--- src/rtl/uart_pkg.sv ---
// Shared UART definitions: parity modes, receive state encoding and baud divisor.
package uart_pkg;

    localparam int PAR_NONE = 0;
    localparam int PAR_ODD  = 1;
    localparam int PAR_EVEN = 2;

    typedef enum logic [2:0] {
        RX_IDLE   = 3'd0,
        RX_START  = 3'd1,
        RX_DATA   = 3'd2,
        RX_PARITY = 3'd3,
        RX_STOP   = 3'd4
    } rx_state_e;

    function automatic int baud_div(input int clk_hz, input int baud);
        return clk_hz / baud;
    endfunction

endpackage

--- src/rtl/uart_rx_sampler.sv ---
// Line conditioning for the UART receiver: synchroniser, history flop,
// start-edge detect and 2-of-3 majority vote.
module uart_rx_sampler (
    input  logic clk,
    input  logic rst_n,
    input  logic rx,
    output logic fall,
    output logic vote
);

    logic       sync1;
    logic       sync2;
    logic       hist;
    logic [1:0] fill;
    logic       armed;

    // The chain resets high, so the first real low sample would look like an
    // edge; edges only count once a genuine high has come through sync2.
    always_ff @(posedge clk or negedge rst_n) begin
        if (!rst_n) begin
            sync1 <= 1'b1;
            sync2 <= 1'b1;
            hist  <= 1'b1;
            fill  <= 2'b00;
            armed <= 1'b0;
        end else begin
            sync1 <= rx;
            sync2 <= sync1;
            hist  <= sync2;
            fill  <= {fill[0], 1'b1};
            armed <= armed | (fill[1] & sync2);
        end
    end

    assign fall = armed & hist & ~sync2;
    assign vote = (sync1 & sync2) | (sync1 & hist) | (sync2 & hist);

endmodule

--- src/rtl/uart_rx_frame.sv ---
// Parametrised UART receiver: 5..9 data bits, optional parity, 1/2 stop bits,
// frame/parity/overrun reporting and a valid/ready output register.
module uart_rx_frame
    import uart_pkg::*;
#(
    parameter int CLK_FREQ  = 5_000_000,
    parameter int BAUD_RATE = 9600,
    parameter int DATA_BITS = 8,
    parameter int PARITY    = 0,
    parameter int STOP_BITS = 1
) (
    input  logic                 clk,
    input  logic                 rst_n,
    input  logic                 rx,
    output logic [DATA_BITS-1:0] m_data,
    output logic                 m_valid,
    input  logic                 m_ready,
    output logic                 frame_err,
    output logic                 parity_err,
    output logic                 overrun,
    output logic                 busy,
    output rx_state_e            state_dbg
);

    localparam int DIV  = baud_div(CLK_FREQ, BAUD_RATE);
    localparam int CW   = $clog2(DIV);
    localparam int HALF = DIV / 2;

    // m_valid/m_ready: a word transfers in any cycle where both are high;
    // while m_valid && !m_ready the data and flags are frozen.

    logic                 fall;
    logic                 vote;
    rx_state_e            state;
    logic [CW-1:0]        cnt;
    logic [3:0]           bit_idx;
    logic [1:0]           stop_idx;
    logic [DATA_BITS-1:0] shreg;
    logic                 perr_r;
    logic                 ferr_r;
    logic                 done;

    uart_rx_sampler u_sampler (
        .clk   (clk),
        .rst_n (rst_n),
        .rx    (rx),
        .fall  (fall),
        .vote  (vote)
    );

    always_ff @(posedge clk or negedge rst_n) begin
        if (!rst_n) begin
            state    <= RX_IDLE;
            cnt      <= '0;
            bit_idx  <= '0;
            stop_idx <= '0;
            shreg    <= '0;
            perr_r   <= 1'b0;
            ferr_r   <= 1'b0;
            busy     <= 1'b0;
            done     <= 1'b0;
        end else begin
            done <= 1'b0;
            case (state)
                RX_IDLE: begin
                    if (fall) begin
                        state <= RX_START;
                        busy  <= 1'b1;
                        cnt   <= '0;
                    end
                end
                RX_START: begin
                    if (cnt == CW'(HALF - 1)) begin
                        cnt <= '0;
                        if (vote) begin
                            state <= RX_IDLE;
                            busy  <= 1'b0;
                        end else begin
                            state    <= RX_DATA;
                            bit_idx  <= '0;
                            stop_idx <= '0;
                            perr_r   <= 1'b0;
                            ferr_r   <= 1'b0;
                        end
                    end else begin
                        cnt <= cnt + 1'b1;
                    end
                end
                RX_DATA: begin
                    if (cnt == CW'(DIV - 1)) begin
                        cnt   <= '0;
                        shreg <= {vote, shreg[DATA_BITS-1:1]};
                        if (bit_idx == 4'(DATA_BITS - 1)) begin
                            state <= (PARITY != PAR_NONE) ? RX_PARITY : RX_STOP;
                        end else begin
                            bit_idx <= bit_idx + 4'd1;
                        end
                    end else begin
                        cnt <= cnt + 1'b1;
                    end
                end
                RX_PARITY: begin
                    if (cnt == CW'(DIV - 1)) begin
                        cnt    <= '0;
                        perr_r <= ((^shreg) ^ vote) != (PARITY == PAR_ODD);
                        state  <= RX_STOP;
                    end else begin
                        cnt <= cnt + 1'b1;
                    end
                end
                RX_STOP: begin
                    if (cnt == CW'(DIV - 1)) begin
                        cnt <= '0;
                        if (!vote) begin
                            ferr_r <= 1'b1;
                        end
                        // Leaving at mid-stop-bit lets the next start edge be caught.
                        if (stop_idx == 2'(STOP_BITS - 1)) begin
                            state <= RX_IDLE;
                            busy  <= 1'b0;
                            done  <= 1'b1;
                        end else begin
                            stop_idx <= stop_idx + 2'd1;
                        end
                    end else begin
                        cnt <= cnt + 1'b1;
                    end
                end
                default: state <= RX_IDLE;
            endcase
        end
    end

    always_ff @(posedge clk or negedge rst_n) begin
        if (!rst_n) begin
            m_data     <= '0;
            m_valid    <= 1'b0;
            frame_err  <= 1'b0;
            parity_err <= 1'b0;
            overrun    <= 1'b0;
        end else begin
            overrun <= 1'b0;
            if (done) begin
                if (!m_valid || m_ready) begin
                    m_data     <= shreg;
                    frame_err  <= ferr_r;
                    parity_err <= perr_r;
                    m_valid    <= 1'b1;
                end else begin
                    overrun <= 1'b1;
                end
            end else if (m_ready) begin
                m_valid <= 1'b0;
            end
        end
    end

    assign state_dbg = state;

endmodule

--- config.mk ---
export PLATFORM = ihp-sg13g2
export DESIGN_NAME = uart_rx_frame
export DESIGN_NICKNAME = d
export VERILOG_FILES = /design/src/rtl/uart_pkg.sv /design/src/rtl/uart_rx_sampler.sv /design/src/rtl/uart_rx_frame.sv
export SDC_FILE = /design/constraint.sdc
export NUM_CORES = 1
export LEC_CHECK = 0
export BUFFER_PORTS_ARGS = -buffer_cell sg13g2_buf_1
export CORE_MARGIN = 20
export CORE_UTILIZATION = 60
export CTS_BUF_LIST = sg13g2_buf_4 sg13g2_buf_8
export CTS_CLUSTER_DIAMETER = 120
export DETAILED_ROUTE_END_ITERATION = 10
export GPL_ROUTABILITY_DRIVEN = 0
export PLACE_DENSITY_LB_ADDON = 0.25
export RECOVER_POWER = 50
export SLEW_MARGIN = 20
export SYNTH_ARGS = -nofsm -noshare
export SYNTH_HDL_FRONTEND = slang
export SYNTH_SLANG_ARGS = --single-unit
--- constraint.sdc ---
create_clock -name clk -period 3.4 [get_ports clk]
set_clock_uncertainty 0.1 [all_clocks]
set_input_delay 0.51 -clock clk [delete_from_list [all_inputs] [get_ports clk]]
set_output_delay 0.51 -clock clk [all_outputs]
set_load 0.005 [all_outputs]
--- ihp-sg13g2_excerpts/config.mk ---
# Excerpt of ihp-sg13g2/config.mk
# A value set with ?= is a default, which the design's own settings replace.
export DONT_USE_CELLS += \
sg13g2_lgcp_1 \
sg13g2_sighold \
sg13g2_slgcp_1 \
sg13g2_dfrbp_2
export MIN_ROUTING_LAYER    ?= Metal2
export MAX_ROUTING_LAYER    ?= Metal5
--- ihp-sg13g2_excerpts/tech.lef ---
# Excerpt of ihp-sg13g2/lef/sg13g2_tech.lef
LAYER Metal1
  TYPE ROUTING ;
  DIRECTION HORIZONTAL ;
  PITCH 0.42 ;
  WIDTH 0.16 ;
END Metal1
LAYER Metal2
  TYPE ROUTING ;
  DIRECTION VERTICAL ;
  PITCH 0.48 ;
  WIDTH 0.20 ;
END Metal2
LAYER Metal3
  TYPE ROUTING ;
  DIRECTION HORIZONTAL ;
  PITCH 0.42 ;
  WIDTH 0.20 ;
END Metal3
LAYER Metal4
  TYPE ROUTING ;
  DIRECTION VERTICAL ;
  PITCH 0.48 ;
  WIDTH 0.20 ;
END Metal4
LAYER Metal5
  TYPE ROUTING ;
  DIRECTION HORIZONTAL ;
  PITCH 0.42 ;
  WIDTH 0.20 ;
END Metal5
# Excerpt of ihp-sg13g2/lef/sg13g2_stdcell.lef
SITE CoreSite
  CLASS CORE ;
  SIZE 0.48 BY 3.78 ;
END CoreSite
--- ihp-sg13g2_excerpts/setRC.tcl ---
# Excerpt of ihp-sg13g2/setRC.tcl
# Resistance in kohm and capacitance in pF, per um of wire. Final timing uses extracted values instead.
set_layer_rc -layer Metal2 -resistance 2.53519E-03 -capacitance 1.69121E-04
set_layer_rc -layer Metal3 -resistance 1.54329E-03 -capacitance 1.82832E-04
set_layer_rc -layer Metal4 -resistance 6.31424E-04 -capacitance 1.66454E-04
set_layer_rc -layer Metal5 -resistance 6.84051E-04 -capacitance 8.57431E-05
set_wire_rc -signal -resistance 2.07259E-03 -capacitance 1.73072E-04
set_wire_rc -clock -resistance 2.48603E-03 -capacitance 1.44812E-04
--- ihp-sg13g2_excerpts/cells.lib ---
/* An excerpt, not the whole library; the values are those that the flow read. Cells: for some kinds
   of gate, the type with the most total area after synthesis of the first run. Some cells of the
   worst setup path after synthesis of the first run are included. Delay tables are given for some
   arcs of that path, cut to the rows and columns near its slews and loads. Where several tables fit
   an arc's edges, the slowest sets its delay; tables that set no delay on this path are left out.
   Other cells, attributes and tables are omitted. */
/* ihp-sg13g2/lib/sg13g2_stdcell_typ_1p20V_25C.lib */
library (sg13g2_stdcell_typ_1p20V_25C) {
  delay_model : table_lookup;
  capacitive_load_unit (1,pf);
  leakage_power_unit : "1pW";
  time_unit : "1ns";
  voltage_unit : "1V";
  nom_temperature : 25;
  nom_voltage : 1.2;
  operating_conditions (sg13g2_stdcell_typ_1p20V_25C) {
    process : 1;
    temperature : 25;
    voltage : 1.2;
  }
  lu_table_template (TIMING_DELAY_7x7ds1) {
    variable_1 : input_net_transition;
    variable_2 : total_output_net_capacitance;
  }
  cell (sg13g2_a21oi_1) {
    area : 9.072;
    cell_leakage_power : 114.477;
    pin (Y) {
      direction : "output";
      function : "!((A1*A2)+B1)";
    }
    pin (A1) {
      direction : "input";
      capacitance : 0.00301392;
    }
    pin (A2) {
      direction : "input";
      capacitance : 0.00304949;
    }
    pin (B1) {
      direction : "input";
      capacitance : 0.00287829;
    }
  }
  cell (sg13g2_dfrbpq_1) {
    area : 48.9888;
    cell_leakage_power : 510.516;
    pin (Q) {
      direction : "output";
      function : "IQ";
      timing () {
        related_pin : "CLK";
        timing_sense : non_unate;
        timing_type : rising_edge;
        cell_fall (TIMING_DELAY_7x7ds1) {
          index_1 ("0.0186, 0.0966");
          index_2 ("0.001, 0.0234");
          values ( \
            "0.154285, 0.209118", \
            "0.191894, 0.246853" \
          );
        }
      }
    }
    pin (CLK) {
      direction : "input";
      capacitance : 0.00276968;
    }
    pin (D) {
      direction : "input";
      capacitance : 0.00141962;
    }
    pin (RESET_B) {
      direction : "input";
      capacitance : 0.00508666;
    }
    ff (IQ,IQN) {
      clear : "RESET_B'";
      clocked_on : "CLK";
      next_state : "D";
    }
  }
  cell (sg13g2_mux2_1) {
    area : 18.144;
    cell_leakage_power : 246.339;
    pin (X) {
      direction : "output";
      function : "(!S*A0)+(S*A1)";
      timing () {
        related_pin : "S";
        timing_sense : negative_unate;
        timing_type : combinational;
        when : "(A0 * !A1)";
        cell_rise (TIMING_DELAY_7x7ds1) {
          index_1 ("0.174, 0.3294");
          index_2 ("0.001, 0.0234");
          values ( \
            "0.169573, 0.238893", \
            "0.198968, 0.268352" \
          );
        }
      }
    }
    pin (A0) {
      direction : "input";
      capacitance : 0.00278055;
    }
    pin (A1) {
      direction : "input";
      capacitance : 0.00288461;
    }
    pin (S) {
      direction : "input";
      capacitance : 0.00505031;
    }
  }
  cell (sg13g2_nand4_1) {
    area : 10.8864;
    pin (Y) {
      direction : "output";
      function : "!(A*B*C*D)";
      timing () {
        related_pin : "B";
        timing_sense : negative_unate;
        timing_type : combinational;
        cell_fall (TIMING_DELAY_7x7ds1) {
          index_1 ("0.0186, 0.0966, 0.174");
          index_2 ("0.001, 0.0234, 0.039");
          values ( \
            "0.0712232, 0.249198, 0.371532", \
            "0.0971045, 0.281225, 0.404159", \
            "0.115536, 0.311595, 0.435433" \
          );
        }
      }
    }
    pin (A) {
      direction : "input";
      capacitance : 0.00287103;
    }
    pin (B) {
      direction : "input";
      capacitance : 0.00301034;
    }
    pin (C) {
      direction : "input";
      capacitance : 0.00302907;
    }
    pin (D) {
      direction : "input";
      capacitance : 0.00299934;
    }
  }
  cell (sg13g2_nor4_2) {
    area : 21.7728;
    pin (Y) {
      direction : "output";
      function : "!(A+B+C+D)";
      timing () {
        related_pin : "A";
        timing_sense : negative_unate;
        timing_type : combinational;
        cell_rise (TIMING_DELAY_7x7ds1) {
          index_1 ("0.0186, 0.0966");
          index_2 ("0.001, 0.0468");
          values ( \
            "0.111204, 0.386114", \
            "0.13666, 0.41212" \
          );
        }
      }
    }
    pin (A) {
      direction : "input";
      capacitance : 0.00575888;
    }
    pin (B) {
      direction : "input";
      capacitance : 0.00571716;
    }
    pin (C) {
      direction : "input";
      capacitance : 0.00567206;
    }
    pin (D) {
      direction : "input";
      capacitance : 0.00553397;
    }
  }
  cell (sg13g2_o21ai_1) {
    area : 9.072;
    pin (Y) {
      direction : "output";
      function : "!((A1+A2)*B1)";
      timing () {
        related_pin : "B1";
        timing_sense : negative_unate;
        timing_type : combinational;
        when : "(!A1 * A2)";
        cell_rise (TIMING_DELAY_7x7ds1) {
          index_1 ("0.174, 0.3294, 0.6408");
          index_2 ("0.001, 0.0234");
          values ( \
            "0.0625123, 0.18345", \
            "0.0802571, 0.241576", \
            "0.103777, 0.328262" \
          );
        }
      }
    }
    pin (A1) {
      direction : "input";
      capacitance : 0.00337155;
    }
    pin (A2) {
      direction : "input";
      capacitance : 0.0033406;
    }
    pin (B1) {
      direction : "input";
      capacitance : 0.00320963;
    }
  }
  cell (sg13g2_xnor2_1) {
    area : 14.5152;
    cell_leakage_power : 194.767;
    pin (Y) {
      direction : "output";
      function : "!(A^B)";
    }
    pin (A) {
      direction : "input";
      capacitance : 0.00562179;
    }
    pin (B) {
      direction : "input";
      capacitance : 0.00508831;
    }
  }
}
=== Use of the excerpt's cells after synthesis of the first run ===
{| class="wikitable"
|+ Instances and area
! cell type !! number !! area of all instances (µm²)
|-
| dfrbpq_1 || 49 || 2,400.5
|-
| mux2_1 || 19 || 344.7
|-
| a21oi_1 || 17 || 154.2
|-
| xnor2_1 || 10 || 145.2
|-
| o21ai_1 || 11 || 99.8
|-
| nand4_1 || 6 || 65.3
|-
| nor4_2 || 1 || 21.8
|-
| other types (22) || 110 || 970.6
|-
| total || 223 || 4,202.0
|}

=== Slew, load and delay along the worst setup path after synthesis of the first run ===
OpenSTA, ideal clock, no wires.

* Kind: register -> register
* Clock arrival at the launching flip-flop: 0.0000 ns

{| class="wikitable"
|+ Arc by arc
! cell type !! arc !! edges !! input transition (ns) !! load capacitance (pF) !! arc delay (ns)
|-
| dfrbpq_1 || CLK -> Q || rise -> fall || 0.0000 || 0.0196 || 0.1909
|-
| nor4_2 || A -> Y || fall -> rise || 0.0680 || 0.0082 || 0.1707
|-
| nand4_1 || B -> Y || rise -> fall || 0.1336 || 0.0201 || 0.2677
|-
| o21ai_1 || B1 -> Y || fall -> rise || 0.2541 || 0.0031 || 0.0850
|-
| nand4_1 || B -> Y || rise -> fall || 0.0721 || 0.0128 || 0.1847
|-
| mux2_1 || S -> X || fall -> rise || 0.1766 || 0.0014 || 0.1713
|}

* Arrival: 1.0704 ns
* Required time: 3.1807 ns
* Slack: 2.1103 ns

==> flow_summary.yaml, run 1 <==
route:
  routed_wl_um: 6117
  route.metal4.wl_um: 93
  wl_per_cell_um: 23.35
  dr.pass1.iters: 4
  remaining_drc_errors: 0
  metal2_length_um: 3098
  detail-route-antenna-nets: 0
  dr_wl_metal3_um: 2925
  drtIter0Drc: 80
  vias: 1616
  vias_per_cell: 6.168
sta:
  fin_crit_ns: 1.545
  post-route-period-util_pct: 45.44
  finalSetupTns_ns: 0
  tightestPinTransition_ns: 0.3779
  drv_fanout: 0
  slew_viol_final: 0
  hold_viol: 0
  max_freq_ghz: 0.6473
  rsz0062_at_grt: "false"
  setup_viol: 0
  max-slew-margin-rel_pct: 84.93
  setup_slack_ns: 1.855
critical_path:
  crit_path_end_kind: "register"
  worstRegToRegCells: 4
  cp.arrival_ns: 1.55
  cp_num_buf_inv: 0
  worstSetupStartpointType: "register"
  r2r_setup_slack_ns: 1.86
  path_delay_family: "simple AND/OR/NAND/NOR gates"
  crit_required_ns: 3.40
  rr_startpoint: "cnt[4]"
  cp_max_fo: 7
  path_class: "reg -> reg"
  slowest_stage: "a221oi_1"
  r2r-end: "bit_idx[1]"
  cp_slowest_stage_delay_ns: 0.39
  crit_chain: "nor4_2 -> nand4_1 -> a221oi_1 -> a21oi_1"
grt:
  grt_pass1_vias: 1731
  grt_use_total_pct: 5.845
  grt_max_degree: 9
  grt_pass1_wl_um: 10110
  grt-ovfl-total: 0
  antenna_found_initial: 0
placed_design:
  numPortBuffers: 19
  dpl_worst_slack_ns: 1.846
  dpl.hpwl_um: 4602
layout:
  nNetsFinal: 261
  area_growth_pct: 7.945
  drive_gt1_share_pct: 3.817
  diodes: 0
die:
  coreArea_um2: 6630
  dieHeight_um: 123.7
  placementRows: 21
  well_tap_count: 0
  die_area_um2: 15300
  dieWidth_um: 123.7
  start_util_pct: 63.38
  io_pins: 20
cts:
  insertion_delay_ns: 0.23
  clock_sinks: 49
  root_buffer: "buf_4"
  cts_setup_buffers: 0
  htree_levels: 3
  hold_buffers: 0
  cts_tree: "done"
  cts_resized: 0
  cts_buffers: 9
  clockBufferDepth: 2
  clk_pin_slew_ns: 0.05
yosys:
  ys.warnings.count: 1
  synth.top_cells.by_count: "49 x dfrbpq_1, 19 x mux2_1, 18 x nor2_1"
  synth_area_leaders: "dfrbpq_1 57%, mux2_1 8.2%, a21oi_1 3.7%"
  syn_area_per_cell_um2: 18.84
  ys_ff_latch: 49
  synth_nets: 227
  synth_ff_type: "dfrbpq_1"
  synth-seq-area-share_pct: 57.13
  synth.largest_area_cell: "dfrbpq_1"
  synth_cell_types: 29
  yosysTopAreaCellShare_pct: 57.13
  syn_area_um2: 4202
  synthCells: 223
  yosysMostFrequentCell: "dfrbpq_1"
worst_hold_path:
  hp-class: "reg -> reg"
  hold_end: "u_sampler.fill[1]"
  holdPathStages: 0
  hold_start: "u_sampler.fill[0]"
job:
  cap_violations: 0
power:
  powerDensity_nw_per_um2: 281.5
  peakVddDrop_uv: 1861
  power.leakage_nw: 150.8
status:
  outcome: "complete, no violations"
[sequential cells by signal, summed over array words and instances, names as in the netlist]
register	cells
perr_r	1
m_valid	1
parity_err	1
u_sampler.sync2	1
done	1
stop_idx	2
overrun	1
ferr_r	1
m_data	8
u_sampler.fill	2
state_dbg	3
shreg	8
u_sampler.sync1	1
u_sampler.armed	1
frame_err	1
busy	1
bit_idx	4
u_sampler.hist	1
cnt	10
[cells in the final DEF, fill, tap and decap left out]
cell,Yosys,final
a21o_1,5,5
a21oi_1,17,17
a221oi_1,2,2
a22oi_1,3,3
and2_1,7,7
and3_1,2,2
and4_1,3,3
buf_1,6,30
buf_4,0,9
dfrbpq_1,49,49
inv_1,15,22
mux2_1,19,19
nand2_1,15,15
nand2b_1,6,6
nand3_1,7,7
nand3b_1,2,2
nand4_1,6,6
nor2_1,18,18
nor2b_1,3,3
nor3_1,3,3
nor4_1,5,5
nor4_2,1,1
o21ai_1,11,11
or2_1,1,1
or3_1,1,1
or4_1,1,1
tiehi,1,1
xnor2_1,10,10
xor2_1,3,3
[metrics by stage]
step / total power [mW] / hold slack [ns] / cell area [um2] / cells / util, %
floorplan: 1.004 / 0.08358 / 4202 / 223 / -
global placement: 1.054 / 0.08904 / 4367 / 246 / 65.87
detailed placement: 1.058 / 0.09223 / 4367 / 246 / 65.87
CTS: 1.287 / 0.1009 / 4536 / 262 / 68.42
global route: 1.336 / 0.1042 / 4536 / 262 / 68.42
finish: 1.277 / 0.09800 / 4536 / 262 / 68.42
[kinds of logic (layout without fill, tap and decap cells)]
logic type,Yosys count,in the layout,synth area share (%)
flip-flops,49,49,57.13
other,1,1,0.1727
AND/OR/NAND/NOR,81,81,17.79
XOR/XNOR,13,13,4.491
buffers and inverters,22,61,3.195
AO/OA/AOI/OAI,38,38,9.022
multiplexers,19,19,8.204
[final cells by class]
class / count / area (um2)
Multi-Input combinational cell: 151 / 1660
Clock buffer: 9 / 130.6
Sequential cell: 49 / 2400
Fill cell: 319 / 2094
Tie cell: 1 / 7.258
Clock inverter: 7 / 38.10
Inverter: 15 / 81.65
Timing Repair Buffer: 30 / 217.7
[report_power, final]
group	total [mW]	internal, mW	switching [mW]
clock network	0.227	0.104	0.124
logic	0.197	0.0800	0.117
registers	0.852	0.827	0.0248
[worst max path at each step]
stage	start	end	slack, ns	depth (start not counted)
after CTS	cnt[4]	bit_idx[1]	1.84	4
after global routing	cnt[4]	bit_idx[2]	1.71	4
after floorplan	cnt[4]	state_dbg[1]	2.11	5
final	cnt[4]	bit_idx[1]	1.86	4
after detailed placement	rst_n	u_sampler.sync2	1.85	4
after global placement	rst_n	u_sampler.hist	1.89	4
[layer usage]
metal	part of all wire, %	up-vias	track usage (%)
Metal5	0	-	0
Metal4	1.5	0	0
Metal3	48	11	9.756
Metal2	51	721	14.16
Metal1	-	884	-
No activity file was read; power rests on OpenSTA's default activity.
==> inputs of run 2 (changes only) <==
--- a/config.mk
+++ b/config.mk
@@ -7,7 +7,7 @@
 export LEC_CHECK = 0
 export BUFFER_PORTS_ARGS = -buffer_cell sg13g2_buf_1
 export CORE_MARGIN = 20
-export CORE_UTILIZATION = 60
+export CORE_UTILIZATION = 54
 export CTS_BUF_LIST = sg13g2_buf_4 sg13g2_buf_8
 export CTS_CLUSTER_DIAMETER = 120
 export DETAILED_ROUTE_END_ITERATION = 10
==> constraint.sdc (replaced) <==
create_clock -name clk -period 1.3 [get_ports clk]
set_clock_uncertainty 0.1 [all_clocks]
set_input_delay 0.195 -clock clk [delete_from_list [all_inputs] [get_ports clk]]
set_output_delay 0.195 -clock clk [all_outputs]
set_load 0.005 [all_outputs]
==> run 2 against run 1 <==
Effect of this change:
- routed wire length rose by 6.3%
- utilization shrank 3.2 points
- worst setup slack worse by 1.8 ns
- clock-buffer cell count unchanged
- critical path depth increased by 1
- hold slack got worse by 0.023 ns
- non-clock buffer count grew 23
- combinational power rose to 3.1 times the previous value
- power increased to 2.7 times the previous value
- register-to-register slack got worse by 1.8 ns
- first-iteration DRC count grew 2.5%
- critical path type unchanged
==> flow_summary.yaml, run 2 (synthesis results as in run 1) <==
cts:
  clk_pin_slew_ns: 0.05
  htree_levels: 3
  cts_buffers: 9
  insertion_delay_ns: 0.23
  clock_sinks: 49
  root_buffer: "buf_4"
  cts_tree: "done"
  clockBufferDepth: 2
grt:
  grt_pass1_wl_um: 10120
  grt_use_total_pct: 5.579
  grt_max_degree: 9
  grt_pass1_vias: 1659
  grt-ovfl-total: 0
  antenna_found_initial: 0
die:
  dieHeight_um: 128.2
  dieWidth_um: 128.2
  die_area_um2: 16440
  well_tap_count: 0
  placementRows: 22
  start_util_pct: 57.53
  coreArea_um2: 7305
  io_pins: 20
layout:
  fin_area_um2: 4765
  regMostFlops: "cnt"
  nNetsFinal: 284
  layout_common_cells: "47 x dfrbpq_1, 46 x buf_1, 22 x inv_1"
  fin_util_pct: 65.23
  drive_gt1_share_pct: 7.719
  final_common_cell: "dfrbpq_1"
  diodes: 0
  top_regs: "cnt: 10 flops, m_data: 8 flops, shreg: 8 flops"
  area_growth_pct: 13.39
  largest_reg_flops: 10
  n_fill_cell: 363
  fin_cells: 285
power:
  peakVddDrop_uv: 6640
  powerDensity_nw_per_um2: 718.3
  power.leakage_nw: 180.4
route:
  route.metal4.wl_um: 244
  remaining_drc_errors: 0
  dr_wl_metal3_um: 2777
  routed_wl_um: 6504
  vias_per_cell: 6.039
  drtIter0Drc: 82
  vias: 1721
  dr.pass1.iters: 4
  detail-route-antenna-nets: 0
  wl_per_cell_um: 22.82
  metal2_length_um: 3450
sta:
  hold_viol: 0
  max_freq_ghz: 0.7987
  finalSetupTns_ns: 0
  rsz0062_at_grt: "true"
  setup_viol: 0
  post-route-period-util_pct: 96.31
  tightestPinTransition_ns: 0.2523
  slew_viol_final: 0
  drv_fanout: 0
  setup_slack_ns: 0.04798
  fin_crit_ns: 1.252
  max-slew-margin-rel_pct: 89.94
placed_design:
  dpl_cell_area_um2: 4538
  numPortBuffers: 19
  post-place-cells: 263
  dpl_worst_slack_ns: 0.03220
  dpl.hpwl_um: 4869
status:
  outcome: "complete, no violations"
critical_path:
  crit_path_end_kind: "register"
  crit_required_ns: 1.31
  path_class: "reg -> reg"
  worstRegToRegCells: 5
  setup.worst_path.start: "state_dbg[0]"
  rr_startpoint: "state_dbg[0]"
  cp.arrival_ns: 1.26
  worstSetupStartpointType: "register"
  cp_max_fo: 7
worst_hold_path:
  holdPathStages: 3
  hp-class: "in -> reg"
  hold_start: "m_ready"
job:
  cap_violations: 0
run 2: cell count changes in the layout (fill, tap and decap cells not counted), sizes merged:
cell         previous run  this run
dlygate4sd3             0         1
buf                    39        61
run 2: path summary, 6_finish.rpt:
path                                     endpoint  slack, ns
worst max-delay path                  stop_idx[1]       0.05
worst min-delay path                      overrun       0.07
worst max register to register        stop_idx[1]       0.05
worst min register to register  u_sampler.fill[1]       0.10
max in group asynchronous               m_data[4]       0.42
min in group asynchronous              bit_idx[2]       0.17
run 2: worst max-delay path, cell delays in order, from the launching register on:
cell	delay (ns)
dfrbpq_1	0.26
nand2b_1	0.19
nor2_1	0.19
nand4_1	0.21
a21oi_1	0.13
o21ai_1	0.07
run 2: area by class of cell:
cell class                      count  area [um2]  area share, %
Inverter                           15       81.65          1.714
Clock buffer                        9       130.6          2.742
Tie cell                            1       7.258         0.1523
Multi-Input combinational cell    151        1678          35.22
Sequential cell                    49        2404          50.46
Timing Repair Buffer               53       424.6          8.911
Clock inverter                      7       38.10         0.7997
run 2: routing by layer:
layer / vias to the layer above / share of wire [%] / GRT usage, %
Metal5: - / 0.49 / 0
Metal4: 3 / 3.8 / 0
Metal3: 39 / 43 / 8.756
Metal2: 749 / 53 / 14.23
Metal1: 930 / - / -
run 2: timing repair:
item / CTS / global route
setup buffers: 0 / 5
setup endpoints to repair: 0 / 21
resized for setup: 0 / 8
hold buffers: 1 / 0
endpoints found under the hold margin: 1 / 0
run 2: where the power goes:
part / internal (mW) / total, mW / switching [mW]
Clock: 0.271 / 0.592 / 0.321
Combinational: 0.262 / 0.607 / 0.345
Sequential: 2.16 / 2.22 / 0.0590
run 2: metrics by stage:
stage | power, mW | hold WS [ns]
2_1_floorplan | 2.625 | 0.08358
3_3_place_gp | 2.817 | 0.08695
3_5_place_dp | 2.830 | 0.08775
4_1_cts | 3.423 | 0.07191
5_1_grt | 3.567 | 0.06027
6_report | 3.423 | 0.07461
==> inputs of run 3 (changes only) <==
--- a/config.mk
+++ b/config.mk
@@ -6,8 +6,10 @@
 export NUM_CORES = 1
 export LEC_CHECK = 0
 export BUFFER_PORTS_ARGS = -buffer_cell sg13g2_buf_1
+export CELL_PAD_IN_SITES_DETAIL_PLACEMENT = 1
+export CELL_PAD_IN_SITES_GLOBAL_PLACEMENT = 1
 export CORE_MARGIN = 20
-export CORE_UTILIZATION = 54
+export CORE_UTILIZATION = 45
 export CTS_BUF_LIST = sg13g2_buf_4 sg13g2_buf_8
 export CTS_CLUSTER_DIAMETER = 120
 export DETAILED_ROUTE_END_ITERATION = 10
==> run 3 against run 2 <==
Effect of this change:
- critical path depth decreased by 1
- routed wire length grew 13%
- sequential share of layout area fell by 1.3 points
- global-route usage up 0.25 points
- fmax shrank 2.4%
- largest power group unchanged
- highest routed layer is now Metal4
==> flow_summary.yaml, run 3 (synthesis results as in run 1) <==
sta:
  max-slew-margin-rel_pct: 89.64
  fin_crit_ns: 1.283
  setup_viol: 0
  slew_viol_final: 0
  max_freq_ghz: 0.7792
  rsz0062_at_grt: "true"
  setup_slack_ns: 0.01661
  hold_viol: 0
  post-route-period-util_pct: 98.72
  drv_fanout: 0
  tightestPinTransition_ns: 0.2597
layout:
  fin_area_um2: 4895
  top_regs: "cnt: 10 flops, m_data: 8 flops, shreg: 8 flops"
  largest_reg_flops: 10
  n_fill_cell: 570
  multi_input_area_um2: 1713
  layout_common_cells: "53 x buf_1, 46 x dfrbpq_1, 22 x inv_1"
  drive_gt1_share_pct: 10.54
  diodes: 0
  final_common_cell: "buf_1"
  nNetsFinal: 293
  seq_area_um2: 2406
  area_growth_pct: 16.49
  regMostFlops: "cnt"
route:
  drtIter0Drc: 66
  vias_per_cell: 6.014
  wl_per_cell_um: 25.07
  routed_wl_um: 7372
  metal2_length_um: 3987
  remaining_drc_errors: 0
  dr_wl_metal3_um: 3267
  vias: 1768
  route.metal4.wl_um: 118
  dr.pass1.iters: 5
  detail-route-antenna-nets: 0
critical_path:
  cp_num_buf_inv: 0
  cp_slowest_stage_delay_ns: 0.27
  worstSetupStartpointType: "register"
  path_delay_family: "simple AND/OR/NAND/NOR gates"
  cp.arrival_ns: 1.30
  crit_path_end_kind: "register"
  crit_required_ns: 1.32
  cp_max_fo: 8
  crit_chain: "nor4_2 -> and4_2 -> and2_2 -> mux2_1"
  path_class: "reg -> reg"
  slowest_stage: "and4_2"
placed_design:
  dpl.hpwl_um: 5603
  dpl_worst_slack_ns: -0.04333
  dpl_cell_area_um2: 4621
  numPortBuffers: 19
die:
  start_util_pct: 48.25
  io_pins: 20
  coreArea_um2: 8709
  dieHeight_um: 136.6
  dieWidth_um: 136.6
  placementRows: 24
  well_tap_count: 0
  die_area_um2: 18670
grt:
  grt_pass1_vias: 1958
  grt-ovfl-total: 0
  grt_max_degree: 9
  antenna_found_initial: 0
  grt_use_total_pct: 5.826
  grt_pass1_wl_um: 11920
cts:
  clock_sinks: 49
  root_buffer: "buf_4"
  cts_buffers: 9
  cts_tree: "done"
  insertion_delay_ns: 0.24
  clk_pin_slew_ns: 0.04
  htree_levels: 3
  clockBufferDepth: 2
power:
  peakVddDrop_uv: 7957
  power.leakage_nw: 234.4
  powerDensity_nw_per_um2: 711.7
worst_hold_path:
  hp-class: "in -> reg"
status:
  outcome: "complete, no violations"
job:
  cap_violations: 0
-- run 3: tightest hold or removal path, cell delays in order --
cell	delay [ns]
buf_1	0.05
nand2b_1	0.10
nor2_1	0.04
-- run 3: metal layers --
| metal | GRT usage (%) | vias to the layer above | share of wire (%) |
|---|---|---|---|
| Metal3 | 9.325 | 20 | 44 |
| Metal4 | 0.1026 | 0 | 1.6 |
| Metal5 | 0 | - | 0 |
| Metal2 | 14.49 | 798 | 54 |
| Metal1 | - | 950 | - |
-- run 3: cell type report --
type	count	area share, %
sequential	49	49.15
multi-input combinational	151	34.99
timing repair buffer	62	10.60
clock buffer	9	2.669
inverter	15	1.668
clock inverter	7	0.7784
tie	1	0.1483
-- run 3: worst paths after layout --
check	from	endpoint	cells past startpoint	slack [ns]
min in group asynchronous	rst_n	state_dbg[0]	1	0.25
max in group asynchronous	rst_n	m_data[4]	3	0.34
worst max register to register	cnt[7]	shreg[1]	4	0.02
worst min-delay path	m_ready	overrun	3	0.09
worst min register to register	u_sampler.fill[0]	u_sampler.fill[1]	0	0.10
worst max-delay path	cnt[7]	shreg[1]	4	0.02
-- run 3: power breakdown --
| part | total, mW | internal (mW) | switching (mW) |
|---|---|---|---|
| registers | 2.22 | 2.16 | 0.0590 |
| clock network | 0.607 | 0.271 | 0.336 |
| logic | 0.654 | 0.282 | 0.372 |
-- run 3: timing repair --
| item | CTS | global route |
|---|---|---|
| endpoints found under the setup margin | 6 | 23 |
| endpoints found under the hold margin | 1 | 0 |
| setup buffers | 1 | 5 |
| resized for setup | 1 | 13 |
| pin swaps | 1 | 10 |
| hold buffers | 1 | 0 |
-- run 3: per-stage QoR --
step	utilization, %	cells	hold slack (ns)	power, mW	setup TNS (ns)
detailed placement	53.06	271	0.08795	2.857	-0.1132
finish	56.21	294	0.09036	3.484	0
floorplan	-	223	0.08358	2.625	0
CTS	55.31	289	0.08658	3.477	0
global route	56.21	294	0.09808	3.645	-0.7334
global placement	52.98	270	0.08852	2.843	0
